$ cat src/rtl/oam_dma_ctrl_if.sv
// CPU/bus bundle for the OAM DMA sequencer; the slave modport is the controller.
// The DMC fetch signals exist only when OAM_DMA_DMC_EN is defined.
interface oam_dma_ctrl_if;
  logic        cpu_ce;
  logic [15:0] cpu_addr;
  logic [7:0]  cpu_wdata;
  logic        cpu_we;
  logic        cpu_halt;
  logic        dma_active;
  logic [15:0] dma_addr;
  logic        dma_rw;
  logic [7:0]  dma_wdata;
  logic [7:0]  bus_rdata;
  logic        busy;
`ifdef OAM_DMA_DMC_EN
  logic        dmc_req;
  logic [15:0] dmc_addr;
  logic        dmc_ack;
  logic [7:0]  dmc_data;
`endif

  modport master (
    output cpu_ce, cpu_addr, cpu_wdata, cpu_we, bus_rdata,
`ifdef OAM_DMA_DMC_EN
    output dmc_req, dmc_addr,
    input  dmc_ack, dmc_data,
`endif
    input  cpu_halt, dma_active, dma_addr, dma_rw, dma_wdata, busy
  );

  modport slave (
    input  cpu_ce, cpu_addr, cpu_wdata, cpu_we, bus_rdata,
`ifdef OAM_DMA_DMC_EN
    input  dmc_req, dmc_addr,
    output dmc_ack, dmc_data,
`endif
    output cpu_halt, dma_active, dma_addr, dma_rw, dma_wdata, busy
  );
endinterface

$ cat src/rtl/oam_dma_ctrl.sv
// OAM DMA bus sequencer: halts the CPU and copies one page to OAMDATA in get/put pairs.
// Define OAM_DMA_DMC_EN to add DMC sample fetches that steal get cycles.
module oam_dma_ctrl #(
  parameter logic [15:0] DMA_REG_ADDR = 16'h4014,
  parameter logic [15:0] OAMDATA_ADDR = 16'h2004,
  parameter int          XFER_LEN     = 256
) (
  input logic           clk,
  input logic           reset,
  oam_dma_ctrl_if.slave bus
);
  localparam logic [7:0] LAST_IDX = 8'(XFER_LEN - 1);

  typedef enum logic [2:0] {
    IDLE,
    HALT,
    ALIGN,
    READ,
    WRITE
`ifdef OAM_DMA_DMC_EN
    , DMC_RD
`endif
  } state_e;

  state_e     state_q, state_d, nextGet;
  logic       parity_q;
  logic [7:0] idx_q, idx_d;
  logic [7:0] page_q, page_d;
  logic [7:0] latch_q, latch_d;
  logic       trigger;
`ifdef OAM_DMA_DMC_EN
  logic       oam_q, oam_d;
  logic       dmcPend_q, dmcPend_d;
  logic [7:0] dmcData_q, dmcData_d;
`endif

  assign trigger = bus.cpu_we && (bus.cpu_addr == DMA_REG_ADDR);

  // State register: reset acts on any clk, everything else only on CPU cycle ends.
  always_ff @(posedge clk) begin
    if (reset) begin
      state_q   <= IDLE;
      parity_q  <= 1'b0;
      idx_q     <= 8'h00;
      page_q    <= 8'h00;
      latch_q   <= 8'h00;
`ifdef OAM_DMA_DMC_EN
      oam_q     <= 1'b0;
      dmcPend_q <= 1'b0;
      dmcData_q <= 8'h00;
`endif
    end else if (bus.cpu_ce) begin
      state_q   <= state_d;
      parity_q  <= ~parity_q;
      idx_q     <= idx_d;
      page_q    <= page_d;
      latch_q   <= latch_d;
`ifdef OAM_DMA_DMC_EN
      oam_q     <= oam_d;
      dmcPend_q <= dmcPend_d;
      dmcData_q <= dmcData_d;
`endif
    end
  end

  // Next-state logic; nextGet picks who owns the upcoming get cycle.
  always_comb begin
    state_d = state_q;
    idx_d   = idx_q;
    page_d  = page_q;
    latch_d = latch_q;
`ifdef OAM_DMA_DMC_EN
    oam_d     = oam_q;
    dmcPend_d = dmcPend_q | bus.dmc_req;
    dmcData_d = dmcData_q;
    nextGet   = (dmcPend_q || bus.dmc_req) ? DMC_RD : READ;
`else
    nextGet   = READ;
`endif
    case (state_q)
      IDLE: begin
        if (trigger) begin
          page_d  = bus.cpu_wdata;
          idx_d   = 8'h00;
          state_d = HALT;
`ifdef OAM_DMA_DMC_EN
          oam_d   = 1'b1;
        end else if (bus.dmc_req) begin
          oam_d   = 1'b0;
          state_d = HALT;
`endif
        end
      end
      HALT:  state_d = parity_q ? nextGet : ALIGN;
      ALIGN: state_d = nextGet;
      READ: begin
        latch_d = bus.bus_rdata;
        state_d = WRITE;
      end
      WRITE: begin
        idx_d   = idx_q + 8'h01;
        state_d = (idx_q == LAST_IDX) ? IDLE : nextGet;
      end
`ifdef OAM_DMA_DMC_EN
      DMC_RD: begin
        dmcData_d = bus.bus_rdata;
        dmcPend_d = 1'b0;
        state_d   = oam_q ? ALIGN : IDLE;
      end
`endif
      default: state_d = IDLE;
    endcase
  end

  // Bus outputs are decoded purely from registered state.
  always_comb begin
    bus.cpu_halt   = (state_q != IDLE);
    bus.busy       = (state_q != IDLE);
    bus.dma_active = 1'b0;
    bus.dma_rw     = 1'b0;
    bus.dma_addr   = 16'h0000;
    bus.dma_wdata  = 8'h00;
`ifdef OAM_DMA_DMC_EN
    bus.dmc_ack    = 1'b0;
    bus.dmc_data   = dmcData_q;
`endif
    case (state_q)
      READ: begin
        bus.dma_active = 1'b1;
        bus.dma_rw     = 1'b1;
        bus.dma_addr   = {page_q, idx_q};
      end
      WRITE: begin
        bus.dma_active = 1'b1;
        bus.dma_addr   = OAMDATA_ADDR;
        bus.dma_wdata  = latch_q;
      end
`ifdef OAM_DMA_DMC_EN
      DMC_RD: begin
        bus.dma_active = 1'b1;
        bus.dma_rw     = 1'b1;
        bus.dma_addr   = bus.dmc_addr;
        bus.dmc_ack    = bus.cpu_ce;
      end
`endif
      default: ;
    endcase
  end
endmodule

$ cat src/flat_wrapper.sv
// flat-port wrapper written by rule: the top's interface ports become plain ports
module oam_dma_ctrl_flat 
#(
  parameter logic [15:0] DMA_REG_ADDR = 16'h4014,
  parameter logic [15:0] OAMDATA_ADDR = 16'h2004,
  parameter int          XFER_LEN     = 256
)
  (clk, reset, bus_cpu_ce, bus_cpu_addr, bus_cpu_wdata, bus_cpu_we, bus_bus_rdata, bus_cpu_halt, bus_dma_active, bus_dma_addr, bus_dma_rw, bus_dma_wdata, bus_busy);
  oam_dma_ctrl_if bus_i ();
  input logic clk;
  input logic reset;
  input wire logic [$bits(bus_i.cpu_ce)-1:0] bus_cpu_ce;
  input wire logic [$bits(bus_i.cpu_addr)-1:0] bus_cpu_addr;
  input wire logic [$bits(bus_i.cpu_wdata)-1:0] bus_cpu_wdata;
  input wire logic [$bits(bus_i.cpu_we)-1:0] bus_cpu_we;
  input wire logic [$bits(bus_i.bus_rdata)-1:0] bus_bus_rdata;
  output wire logic [$bits(bus_i.cpu_halt)-1:0] bus_cpu_halt;
  output wire logic [$bits(bus_i.dma_active)-1:0] bus_dma_active;
  output wire logic [$bits(bus_i.dma_addr)-1:0] bus_dma_addr;
  output wire logic [$bits(bus_i.dma_rw)-1:0] bus_dma_rw;
  output wire logic [$bits(bus_i.dma_wdata)-1:0] bus_dma_wdata;
  output wire logic [$bits(bus_i.busy)-1:0] bus_busy;
  assign bus_i.cpu_ce = bus_cpu_ce;
  assign bus_i.cpu_addr = bus_cpu_addr;
  assign bus_i.cpu_wdata = bus_cpu_wdata;
  assign bus_i.cpu_we = bus_cpu_we;
  assign bus_i.bus_rdata = bus_bus_rdata;
  assign bus_cpu_halt = bus_i.cpu_halt;
  assign bus_dma_active = bus_i.dma_active;
  assign bus_dma_addr = bus_i.dma_addr;
  assign bus_dma_rw = bus_i.dma_rw;
  assign bus_dma_wdata = bus_i.dma_wdata;
  assign bus_busy = bus_i.busy;
  oam_dma_ctrl #(.DMA_REG_ADDR(DMA_REG_ADDR), .OAMDATA_ADDR(OAMDATA_ADDR), .XFER_LEN(XFER_LEN)) u_core (.clk(clk), .reset(reset), .bus(bus_i));
endmodule
$ cat config.mk
export PLATFORM = asap7
export DESIGN_NAME = oam_dma_ctrl_flat
export DESIGN_NICKNAME = d
export VERILOG_FILES = /design/src/rtl/oam_dma_ctrl_if.sv /design/src/rtl/oam_dma_ctrl.sv /design/src/flat_wrapper.sv
export SDC_FILE = /design/constraint.sdc
export NUM_CORES = 1
export LEC_CHECK = 0
export BUFFER_PORTS_ARGS = -buffer_cell BUFx2_ASAP7_75t_R
export CORE_UTILIZATION = 27
export CORNER = BC
export DETAILED_ROUTE_END_ITERATION = 8
export GPL_TIMING_DRIVEN = 0
export MAX_ROUTING_LAYER = M5
export PLACE_DENSITY = 0.55
export SLEW_MARGIN = 15
export SYNTH_ARGS = -nofsm -noshare
export SYNTH_HDL_FRONTEND = slang
export SYNTH_SLANG_ARGS = --single-unit
$ cat constraint.sdc
# times in ps, capacitances in fF
create_clock -name clk -period 390 [get_ports clk]
set_clock_uncertainty 20 [all_clocks]
set_input_delay 78 -clock clk [delete_from_list [all_inputs] [get_ports clk]]
set_output_delay 78 -clock clk [all_outputs]
set_load 2 [all_outputs]
==> out/qor.yml, run 1 <==
critical_path_class: "flop to output pin"
firstDrtPassIters: 2
vdd_drop_max_uv: 2540
dp_hpwl_um: 393
synthTopCellsByCount: "28 x DFFHQNx1, 27 x NOR2x1, 18 x OA211x2, 17 x INVx1, 16 x NAND2x1"
synth-seq-area-share: 0.360
tightestPinTransition_ps: 62.0
cts_resized: 0
nNetsFinal: 289
syn_nets: 221
syn_area_um2: 22.7
grt_max_degree: 17
clockBufferDepth: 2
insertedDiodeCount: 0
hold_viol: 0
yosysTopAreaCellShare: 0.360
avgViaCountPerCell: 5.80
maxSlewViolCount: 0
async_reset_ff_frac: 0
synth_cell_types: 24
yosysTopAreaCell: "DFFHQNx1"
grt_pass1_vias: 1764
row_count: 33
relSlewSlack: 0.806
syn_inst: 185
finalCritPeriodShare: 0.912
core_um2: 81.3
area_growth_pct: 30.0
hp-class: "input port to flop"
ys_ff_latch: 28
post_synth.cell_area_avg_um2: 0.123
maxCapViolCount: 0
place.gp.congestion: 0.579
start_util: 0.279
wl_um: 497
min-delay-start: "reset"
setup.worst_path.end_class: "output pin"
finalSetupTns_ps: 0
p_leak_uw: 0.0184
grt_usage: 0.0643
cts_root_buffer: "BUFx2"
first_iter_violations: 49
htreeDepth: 1
num_vias: 1844
cts_hold_buf: 0
dr_wl_m3_um: 213
outcome: "finished clean"
clock-sinks: 28
cts_setup_buffers: 0
worstPathRequired_ps: 292
setup_viol: 0
critPathArrivalTime_ps: 258
synth.most_common_cell: "DFFHQNx1"
io_pins: 64
synth_ff_type: "DFFHQNx1"
hold_depth: 2
m4WireLength_um: 47
wl_m2_um: 215
insertion_delay_ps: 41
die_height_um: 11.2
drive_gt1_frac: 0.468
timing.fmax_mhz: 2810
port_buffers: 63
grt_overflow: 0
fin_crit_ps: 356
critPathLaunch: "u_core.state_q[2]$_SDFFE_PP0P_"
wire_per_inst_um: 1.56
power_density_nw_per_um2: 6730
r2r_start: "u_core.idx_q[1]$_SDFFE_PP0P_"
design_area_um2: 29.5
drc: 0
cts_tree: "done"
grt_pass1_wl_um: 804
cp_max_fo: 10
cts_made_buffers: 3
rsz0062_at_grt: "no"
postRouteAntennaNets: 0
dpl_cell_area_um2: 29.2
synth_area_leaders: "DFFHQNx1 36%, NOR2x1 10%, OA211x2 9.3%"
fp.dieW_um: 11.2
crit_path_start_kind: "flop"
die_area_um2: 125
path_clk_slew_ps: 38
ff2ff_path_depth: 5
ys_warn_count: 1
## placed cells by master (no fill, tap or decap)
cell      Yosys  final
OAI21x1      11     11
OR3x1         6      6
AO21x1        8      8
AND5x1        2      2
INVx2         1      1
NOR2x1       27     27
BUFx2         8     74
NOR3x1        1      1
BUFx6f        2      2
OR2x2         5      5
AOI21x1       2      2
XNOR2x2       1      1
AND3x1        7      7
BUFx3         4      4
OA211x2      18     18
INVx1        17     17
OR4x1         5      5
OA31x2        1      1
AO32x1        2      2
INVx3         0      1
OR5x1         2      2
NAND2x1      16     16
DFFHQNx1     28     28
AND2x2        3      3
OA21x2        8      8
## cells by family (layout without fill, tap and decap cells)
group / Yosys count / in the layout / synth area share
compound gates: 50 / 50 / 0.246
xor+xnor: 1 / 1 / 0.00707
buf+inv: 32 / 99 / 0.0894
flops: 28 / 28 / 0.360
simple gates: 74 / 74 / 0.297
## registers in the layout, indices dropped and copies added, names as in the netlist
register and count:
u_core.latch_q 8, u_core.state_q 3, u_core.page_q 8, u_core.parity_q 1, u_core.idx_q 8
## worst paths after layout
check / to / slack, ps
setup / recovery: bus_dma_addr[11] / 34
hold / removal: u_core.state_q[2]$_SDFFE_PP0P_ / 26
setup reg to reg: u_core.idx_q[7]$_SDFFE_PP0P_ / 155
hold reg to reg: u_core.state_q[1]$_SDFFE_PP0P_ / 36
## report_power, final
group | switching, µW | leakage, µW | internal [µW] | total, µW
Combinational | 20.0 | 0.0136 | 19.7 | 39.7
Clock | 34.9 | 0.000179 | 12.2 | 47.1
Sequential | 1.65 | 0.00461 | 110 | 112
Total | 56.6 | 0.0184 | 142 | 198
## metrics by stage
stage / worst slack, ps / hold WS [ps] / instances / util / power [µW]
global placement: 83.0 / 33.7 / 314 / 0.359 / 156
finish: 34.5 / 25.6 / 318 / 0.363 / 198
floorplan: 112 / 31.2 / 185 / - / 142
global route: 24.5 / 24.3 / 318 / 0.363 / 203
CTS: 33.5 / 24.6 / 318 / 0.363 / 199
detailed placement: 82.8 / 34.6 / 314 / 0.359 / 155
## worst max-delay path: stages (launching register included)
cell,delay (ps)
DFFHQNx1,39
BUFx2,23
INVx2,20
OR2x2,20
BUFx2,26
BUFx3,29
BUFx3,27
NOR2x1,10
BUFx2,17
## per-layer routing
metal	GRT usage	up-vias	share of wire
M1	-	765	-
M2	0.117	942	0.43
M5	0.0162	0	0.040
M4	0.0221	32	0.095
M7	-	-	0
M6	-	0	0
M3	0.0879	105	0.43
## cell type report
cell class                 count  area, µm²
tap                           66       1.92
multi-input combinational    125       12.5
inverter                      18      0.802
timing repair buffer          63       4.59
clock buffer                   3      0.219
clock inverter                 1     0.0729
fill                         446       51.8
buffer                        14       1.22
sequential                    28       8.16
Note: power is estimated with default switching activity, not from simulation.
==> run 2, diff against run 1 <==
--- a/config.mk
+++ b/config.mk
@@ -11,6 +11,6 @@
 export DETAILED_ROUTE_END_ITERATION = 8
 export GPL_TIMING_DRIVEN = 0
-export MAX_ROUTING_LAYER = M5
 export PLACE_DENSITY = 0.55
+export REMOVE_ABC_BUFFERS = 1
 export SLEW_MARGIN = 15
 export SYNTH_ARGS = -nofsm -noshare
--- a/constraint.sdc
+++ b/constraint.sdc
@@ -4,3 +4,3 @@
 set_input_delay 78 -clock clk [delete_from_list [all_inputs] [get_ports clk]]
 set_output_delay 78 -clock clk [all_outputs]
-set_load 2 [all_outputs]
+set_load 10 [all_outputs]
==> out/qor.yml, run 2 (same netlist as run 1, synthesis figures left out) <==
dpl_cell_area_um2: 28.0  # -4.2%
die_area_um2: 125  # unchanged
worstPathRequired_ps: 292  # about the same
hold_depth: 2  # unchanged
crit_path_start_kind: "flop"
port_buffers: 63  # unchanged
rrSetupSlack_ps: 136  # -20 ps
maxSlewViolCount: 0  # unchanged
fp.dieW_um: 11.2  # unchanged
cp_max_fo: 27  # +17
rsz0062_at_grt: "no"
cts_resized: 0  # unchanged
timing.fmax_mhz: 2860  # +1.7%
grt_pass1_vias: 1655  # -6.2%
cts_made_buffers: 3  # unchanged
htreeDepth: 1  # unchanged
core_um2: 81.3  # unchanged
finalCritPeriodShare: 0.896  # -0.0152
avgViaCountPerCell: 5.86  # +1.1%
setup_viol: 0  # unchanged
wl_m2_um: 194  # -9.8%
firstDrtPassIters: 2  # unchanged
holdPathEnd: "u_core.state_q[0]$_SDFFE_PP0P_"
finalSetupTns_ps: 0  # unchanged
path_clk_slew_ps: 35  # -3 ps
grt_usage: 0.0473  # -0.0170
dr_wl_m3_um: 197  # -7.5%
clock-sinks: 28  # unchanged
drc: 0  # unchanged
insertion_delay_ps: 39  # -2 ps
rr_endpoint: "u_core.latch_q[2]$_SDFFE_PP0P_"
m4WireLength_um: 61  # +30%
fin_crit_ps: 350  # -5.92 ps
top_regs: "u_core.idx_q: 8 flops, u_core.latch_q: 8 flops, u_core.page_q: 8 flops"
clockBufferDepth: 2  # unchanged
ff2ff_path_depth: 4  # -1
tightestPinTransition_ps: 130  # +68.0 ps
row_count: 33  # unchanged
cts_setup_buffers: 0  # unchanged
critPathArrivalTime_ps: 252  # -6 ps
cts_root_buffer: "BUFx2"
outcome: "finished clean"
setup.worst_path.end_class: "output pin"
maxCapViolCount: 0  # unchanged
relSlewSlack: 0.594  # -0.212
dp_hpwl_um: 362  # -7.8%
power_density_nw_per_um2: 7210  # +7.2%
critPathLaunch: "u_core.state_q[2]$_SDFFE_PP0P_"
critical_path_class: "flop to output pin"
multi_input_area_um2: 12.5  # unchanged
cts_tree: "done"
total_power_uw: 204  # +2.9%
p_leak_uw: 0.0166  # -10%
vdd_drop_max_uv: 1610  # -37%
layout_common_cells: "66 x BUFx2, 28 x DFFHQNx1, 27 x NOR2x1"
design_area_um2: 28.3  # -4.0%
grt_max_degree: 29  # +12
postRouteAntennaNets: 0  # unchanged
regArea_um2: 8.16  # unchanged
io_pins: 64  # unchanged
hp-class: "input port to flop"
drive_gt1_frac: 0.437  # -0.0313
r2r_start: "u_core.state_q[2]$_SDFFE_PP0P_"
start_util: 0.279  # unchanged
wl_um: 481  # -3.2%
min-delay-start: "reset"
place.gp.congestion: 0.552  # -4.6%
grt_overflow: 0  # unchanged
first_iter_violations: 36  # -27%
setup_ws_ps: 40.4  # +5.92 ps
wire_per_inst_um: 1.58  # +1.2%
grt_pass1_wl_um: 754  # -6.2%
hold_viol: 0  # unchanged
fill_cells: 438  # -1.8%
insertedDiodeCount: 0  # unchanged
nNetsFinal: 275  # -4.8%
post-place-ws_ps: 91.5  # +8.77 ps
area_growth_pct: 24.8
cts_hold_buf: 0  # unchanged
num_vias: 1782  # -3.4%
final_common_cell: "BUFx2"
die_height_um: 11.2  # unchanged
-- run 2: stage by stage --
step,cells,hold WS (ps),util
after detailed placement,300,33.0,0.344
after global placement,300,32.8,0.344
after CTS,304,25.6,0.348
final,304,26.3,0.348
after floorplan,171,31.2,-
after global routing,304,24.9,0.348
-- run 2: area by class of cell --
type	instances	share of cell area
clock buffer	4	0.0118
inverter	18	0.0283
multi-input combinational	125	0.441
sequential	28	0.289
tap	66	0.0680
timing repair buffer	63	0.162
-- run 2: routing by layer --
layer / up-vias / share of wire / global-route usage
M7: - / 0 / 0
M6: 0 / 0 / 0
M5: 0 / 0.056 / 0.0229
M4: 25 / 0.13 / 0.0302
M3: 106 / 0.41 / 0.0777
M2: 914 / 0.40 / 0.104
M1: 737 / - / -
-- run 2: worst max-delay path by stage --
stage	endpoint	slack [ps]	cells past startpoint
floorplan	bus_dma_active	108	3
global placement	u_core.latch_q[3]$_SDFFE_PP0P_	91	6
detailed placement	u_core.latch_q[4]$_SDFFE_PP0P_	92	6
CTS	bus_dma_active	47	4
global route	bus_dma_active	38	4
finish	bus_dma_active	40	4
-- run 2: critical path, stage by stage, from the launching register on --
cell and delay, ps:
DFFHQNx1 62, INVx2 23, OR2x2 51, NAND2x1 26
BUFx2 30
-- run 2: report_power, final --
| group | internal [µW] | switching, µW | leakage (µW) |
|---|---|---|---|
| sequential | 110 | 1.60 | 0.00461 |
| clock | 16.8 | 33.7 | 0.000217 |
| combinational | 17.8 | 24.4 | 0.0117 |
==> run 3, diff against run 2 <==
clock period = 330 ps   (was 390 ps; I/O delays follow)
==> out/qor.yml, run 3 (same netlist as run 1, synthesis figures left out) <==
outcome: "finished clean"
cts_resized: 1  # +1
core_um2: 81.3  # unchanged
nNetsFinal: 275  # unchanged
row_count: 33  # unchanged
postRouteAntennaNets: 0  # unchanged
critPathArrivalTime_ps: 236  # -16 ps
first_iter_violations: 36  # unchanged
drc: 0  # unchanged
crit_path_start_kind: "flop"
relSlewSlack: 0.609  # +0.0154
cts_setup_buffers: 0  # unchanged
rsz0062_at_grt: "no"
cts_made_buffers: 3  # unchanged
r2r_start: "u_core.state_q[1]$_SDFFE_PP0P_"
fin_crit_ps: 322
ff2ff_path_depth: 5  # +1
layout_common_cells: "66 x BUFx2, 28 x DFFHQNx1, 27 x NOR2x1"
vdd_drop_max_uv: 1900  # +18%
die_area_um2: 125  # unchanged
p_leak_uw: 0.0167  # +0.56%
grt_max_degree: 29  # unchanged
finalCritPeriodShare: 0.975
clock-sinks: 28  # unchanged
min-delay-start: "reset"
path_clk_slew_ps: 36  # about the same
top_regs: "u_core.idx_q: 8 flops, u_core.latch_q: 8 flops, u_core.page_q: 8 flops"
finalNonFillerCells: 304  # unchanged
htreeDepth: 1  # unchanged
dpl_cell_area_um2: 28.0  # unchanged
dp_hpwl_um: 362  # unchanged
place.gp.congestion: 0.552  # unchanged
finalSetupTns_ps: 0  # unchanged
fp.dieW_um: 11.2  # unchanged
wire_per_inst_um: 1.58  # -0.42%
grt_pass1_wl_um: 754  # unchanged
cp_max_fo: 27  # unchanged
crit_chain: "INVx2 -> OR2x4 -> NAND2x1 -> BUFx2"
rr_endpoint: "u_core.latch_q[4]$_SDFFE_PP0P_"
maxSlewViolCount: 0  # unchanged
hold_depth: 2  # unchanged
hp-class: "input port to flop"
timing.fmax_mhz: 3110
wl_um: 479  # -0.42%
firstDrtPassIters: 3  # +1
path_buf_inv: 2  # unchanged
setup.worst_path.end_class: "output pin"
port_buffers: 63  # unchanged
die_height_um: 11.2  # unchanged
worst_path_largest_cell_delay_ps: 62  # about the same
hold_viol: 0  # unchanged
holdPathEnd: "u_core.state_q[0]$_SDFFE_PP0P_"
worstPathRequired_ps: 244  # -48 ps
cts_tree: "done"
place_inst: 300  # unchanged
cts_hold_buf: 0  # unchanged
area_growth_pct: 25.0
insertedDiodeCount: 0  # unchanged
critical_path_class: "flop to output pin"
cp.depth: 4  # unchanged
cts_root_buffer: "BUFx2"
whs_ps: 14.4  # -11.9 ps
design_area_um2: 28.3  # +0.10%
clockBufferDepth: 2  # unchanged
critical-path-top-delay-family: "simple AND/OR/NAND/NOR gates"
rrSetupSlack_ps: 84  # -52 ps
power_density_nw_per_um2: 8520  # +18%
maxCapViolCount: 0  # unchanged
tightestPinTransition_ps: 125  # -4.94 ps
setup_viol: 0  # unchanged
grt_pass1_vias: 1655  # unchanged
start_util: 0.279  # unchanged
final_common_cell: "BUFx2"
num_vias: 1772  # -0.56%
grt_usage: 0.0473  # unchanged
avgViaCountPerCell: 5.83  # -0.56%
io_pins: 64  # unchanged
total_power_uw: 241  # +18%
cp_slowest_cell: "DFFHQNx1"
grt_overflow: 0  # unchanged
insertion_delay_ps: 39  # about the same
drive_gt1_frac: 0.437  # unchanged
==> run 3: stage by stage <==
step,util,worst slack (ps)
floorplan,-,60.4
global placement,0.344,43.0
detailed placement,0.344,43.5
CTS,0.348,14.9
global route,0.348,7.41
finish,0.348,8.10
==> run 3: routing by layer <==
| metal | track usage | vias up | wire length (µm) |
|---|---|---|---|
| M1 | - | 737 | - |
| M2 | 0.104 | 914 | 195 |
| M3 | 0.0777 | 94 | 197 |
| M4 | 0.0302 | 27 | 59 |
| M5 | 0.0229 | 0 | 27 |
| M6 | 0 | 0 | 0 |
| M7 | 0 | - | 0 |
==> run 3: cell type report <==
| cell class | instances | area [µm²] |
|---|---|---|
| fillers | 439 | 53.0 |
| repair buffers | 63 | 4.59 |
| clock buffers | 4 | 0.335 |
| inverters | 18 | 0.802 |
| flip-flops and latches | 28 | 8.16 |
| multi-input cells | 125 | 12.5 |
| well taps | 66 | 1.92 |
==> run 3: how the worst max path moves through the flow <==
stage	from	endpoint
floorplan	u_core.state_q[2]$_SDFFE_PP0P_	bus_dma_active
global route	u_core.state_q[2]$_SDFFE_PP0P_	bus_dma_wdata[5]
finish	u_core.state_q[2]$_SDFFE_PP0P_	bus_dma_active
CTS	u_core.state_q[2]$_SDFFE_PP0P_	bus_dma_addr[13]
global placement	bus_cpu_addr[6]	u_core.latch_q[3]$_SDFFE_PP0P_
detailed placement	bus_cpu_addr[6]	u_core.latch_q[4]$_SDFFE_PP0P_
==> run 3: worst register-to-register path, stage by stage, from the launching register on <==
cell and delay [ps]:
DFFHQNx1 55, AND2x2 29, AO21x1 16, OA31x2 49, OR2x2 43, OA211x2 24
==> run 3: power by group <==
group          total [µW]  switching [µW]  internal (µW)
Clock                59.9            40.0           19.8
Combinational        49.8            28.8           21.1
Sequential            132            1.90            130
Total                 241            70.7            171
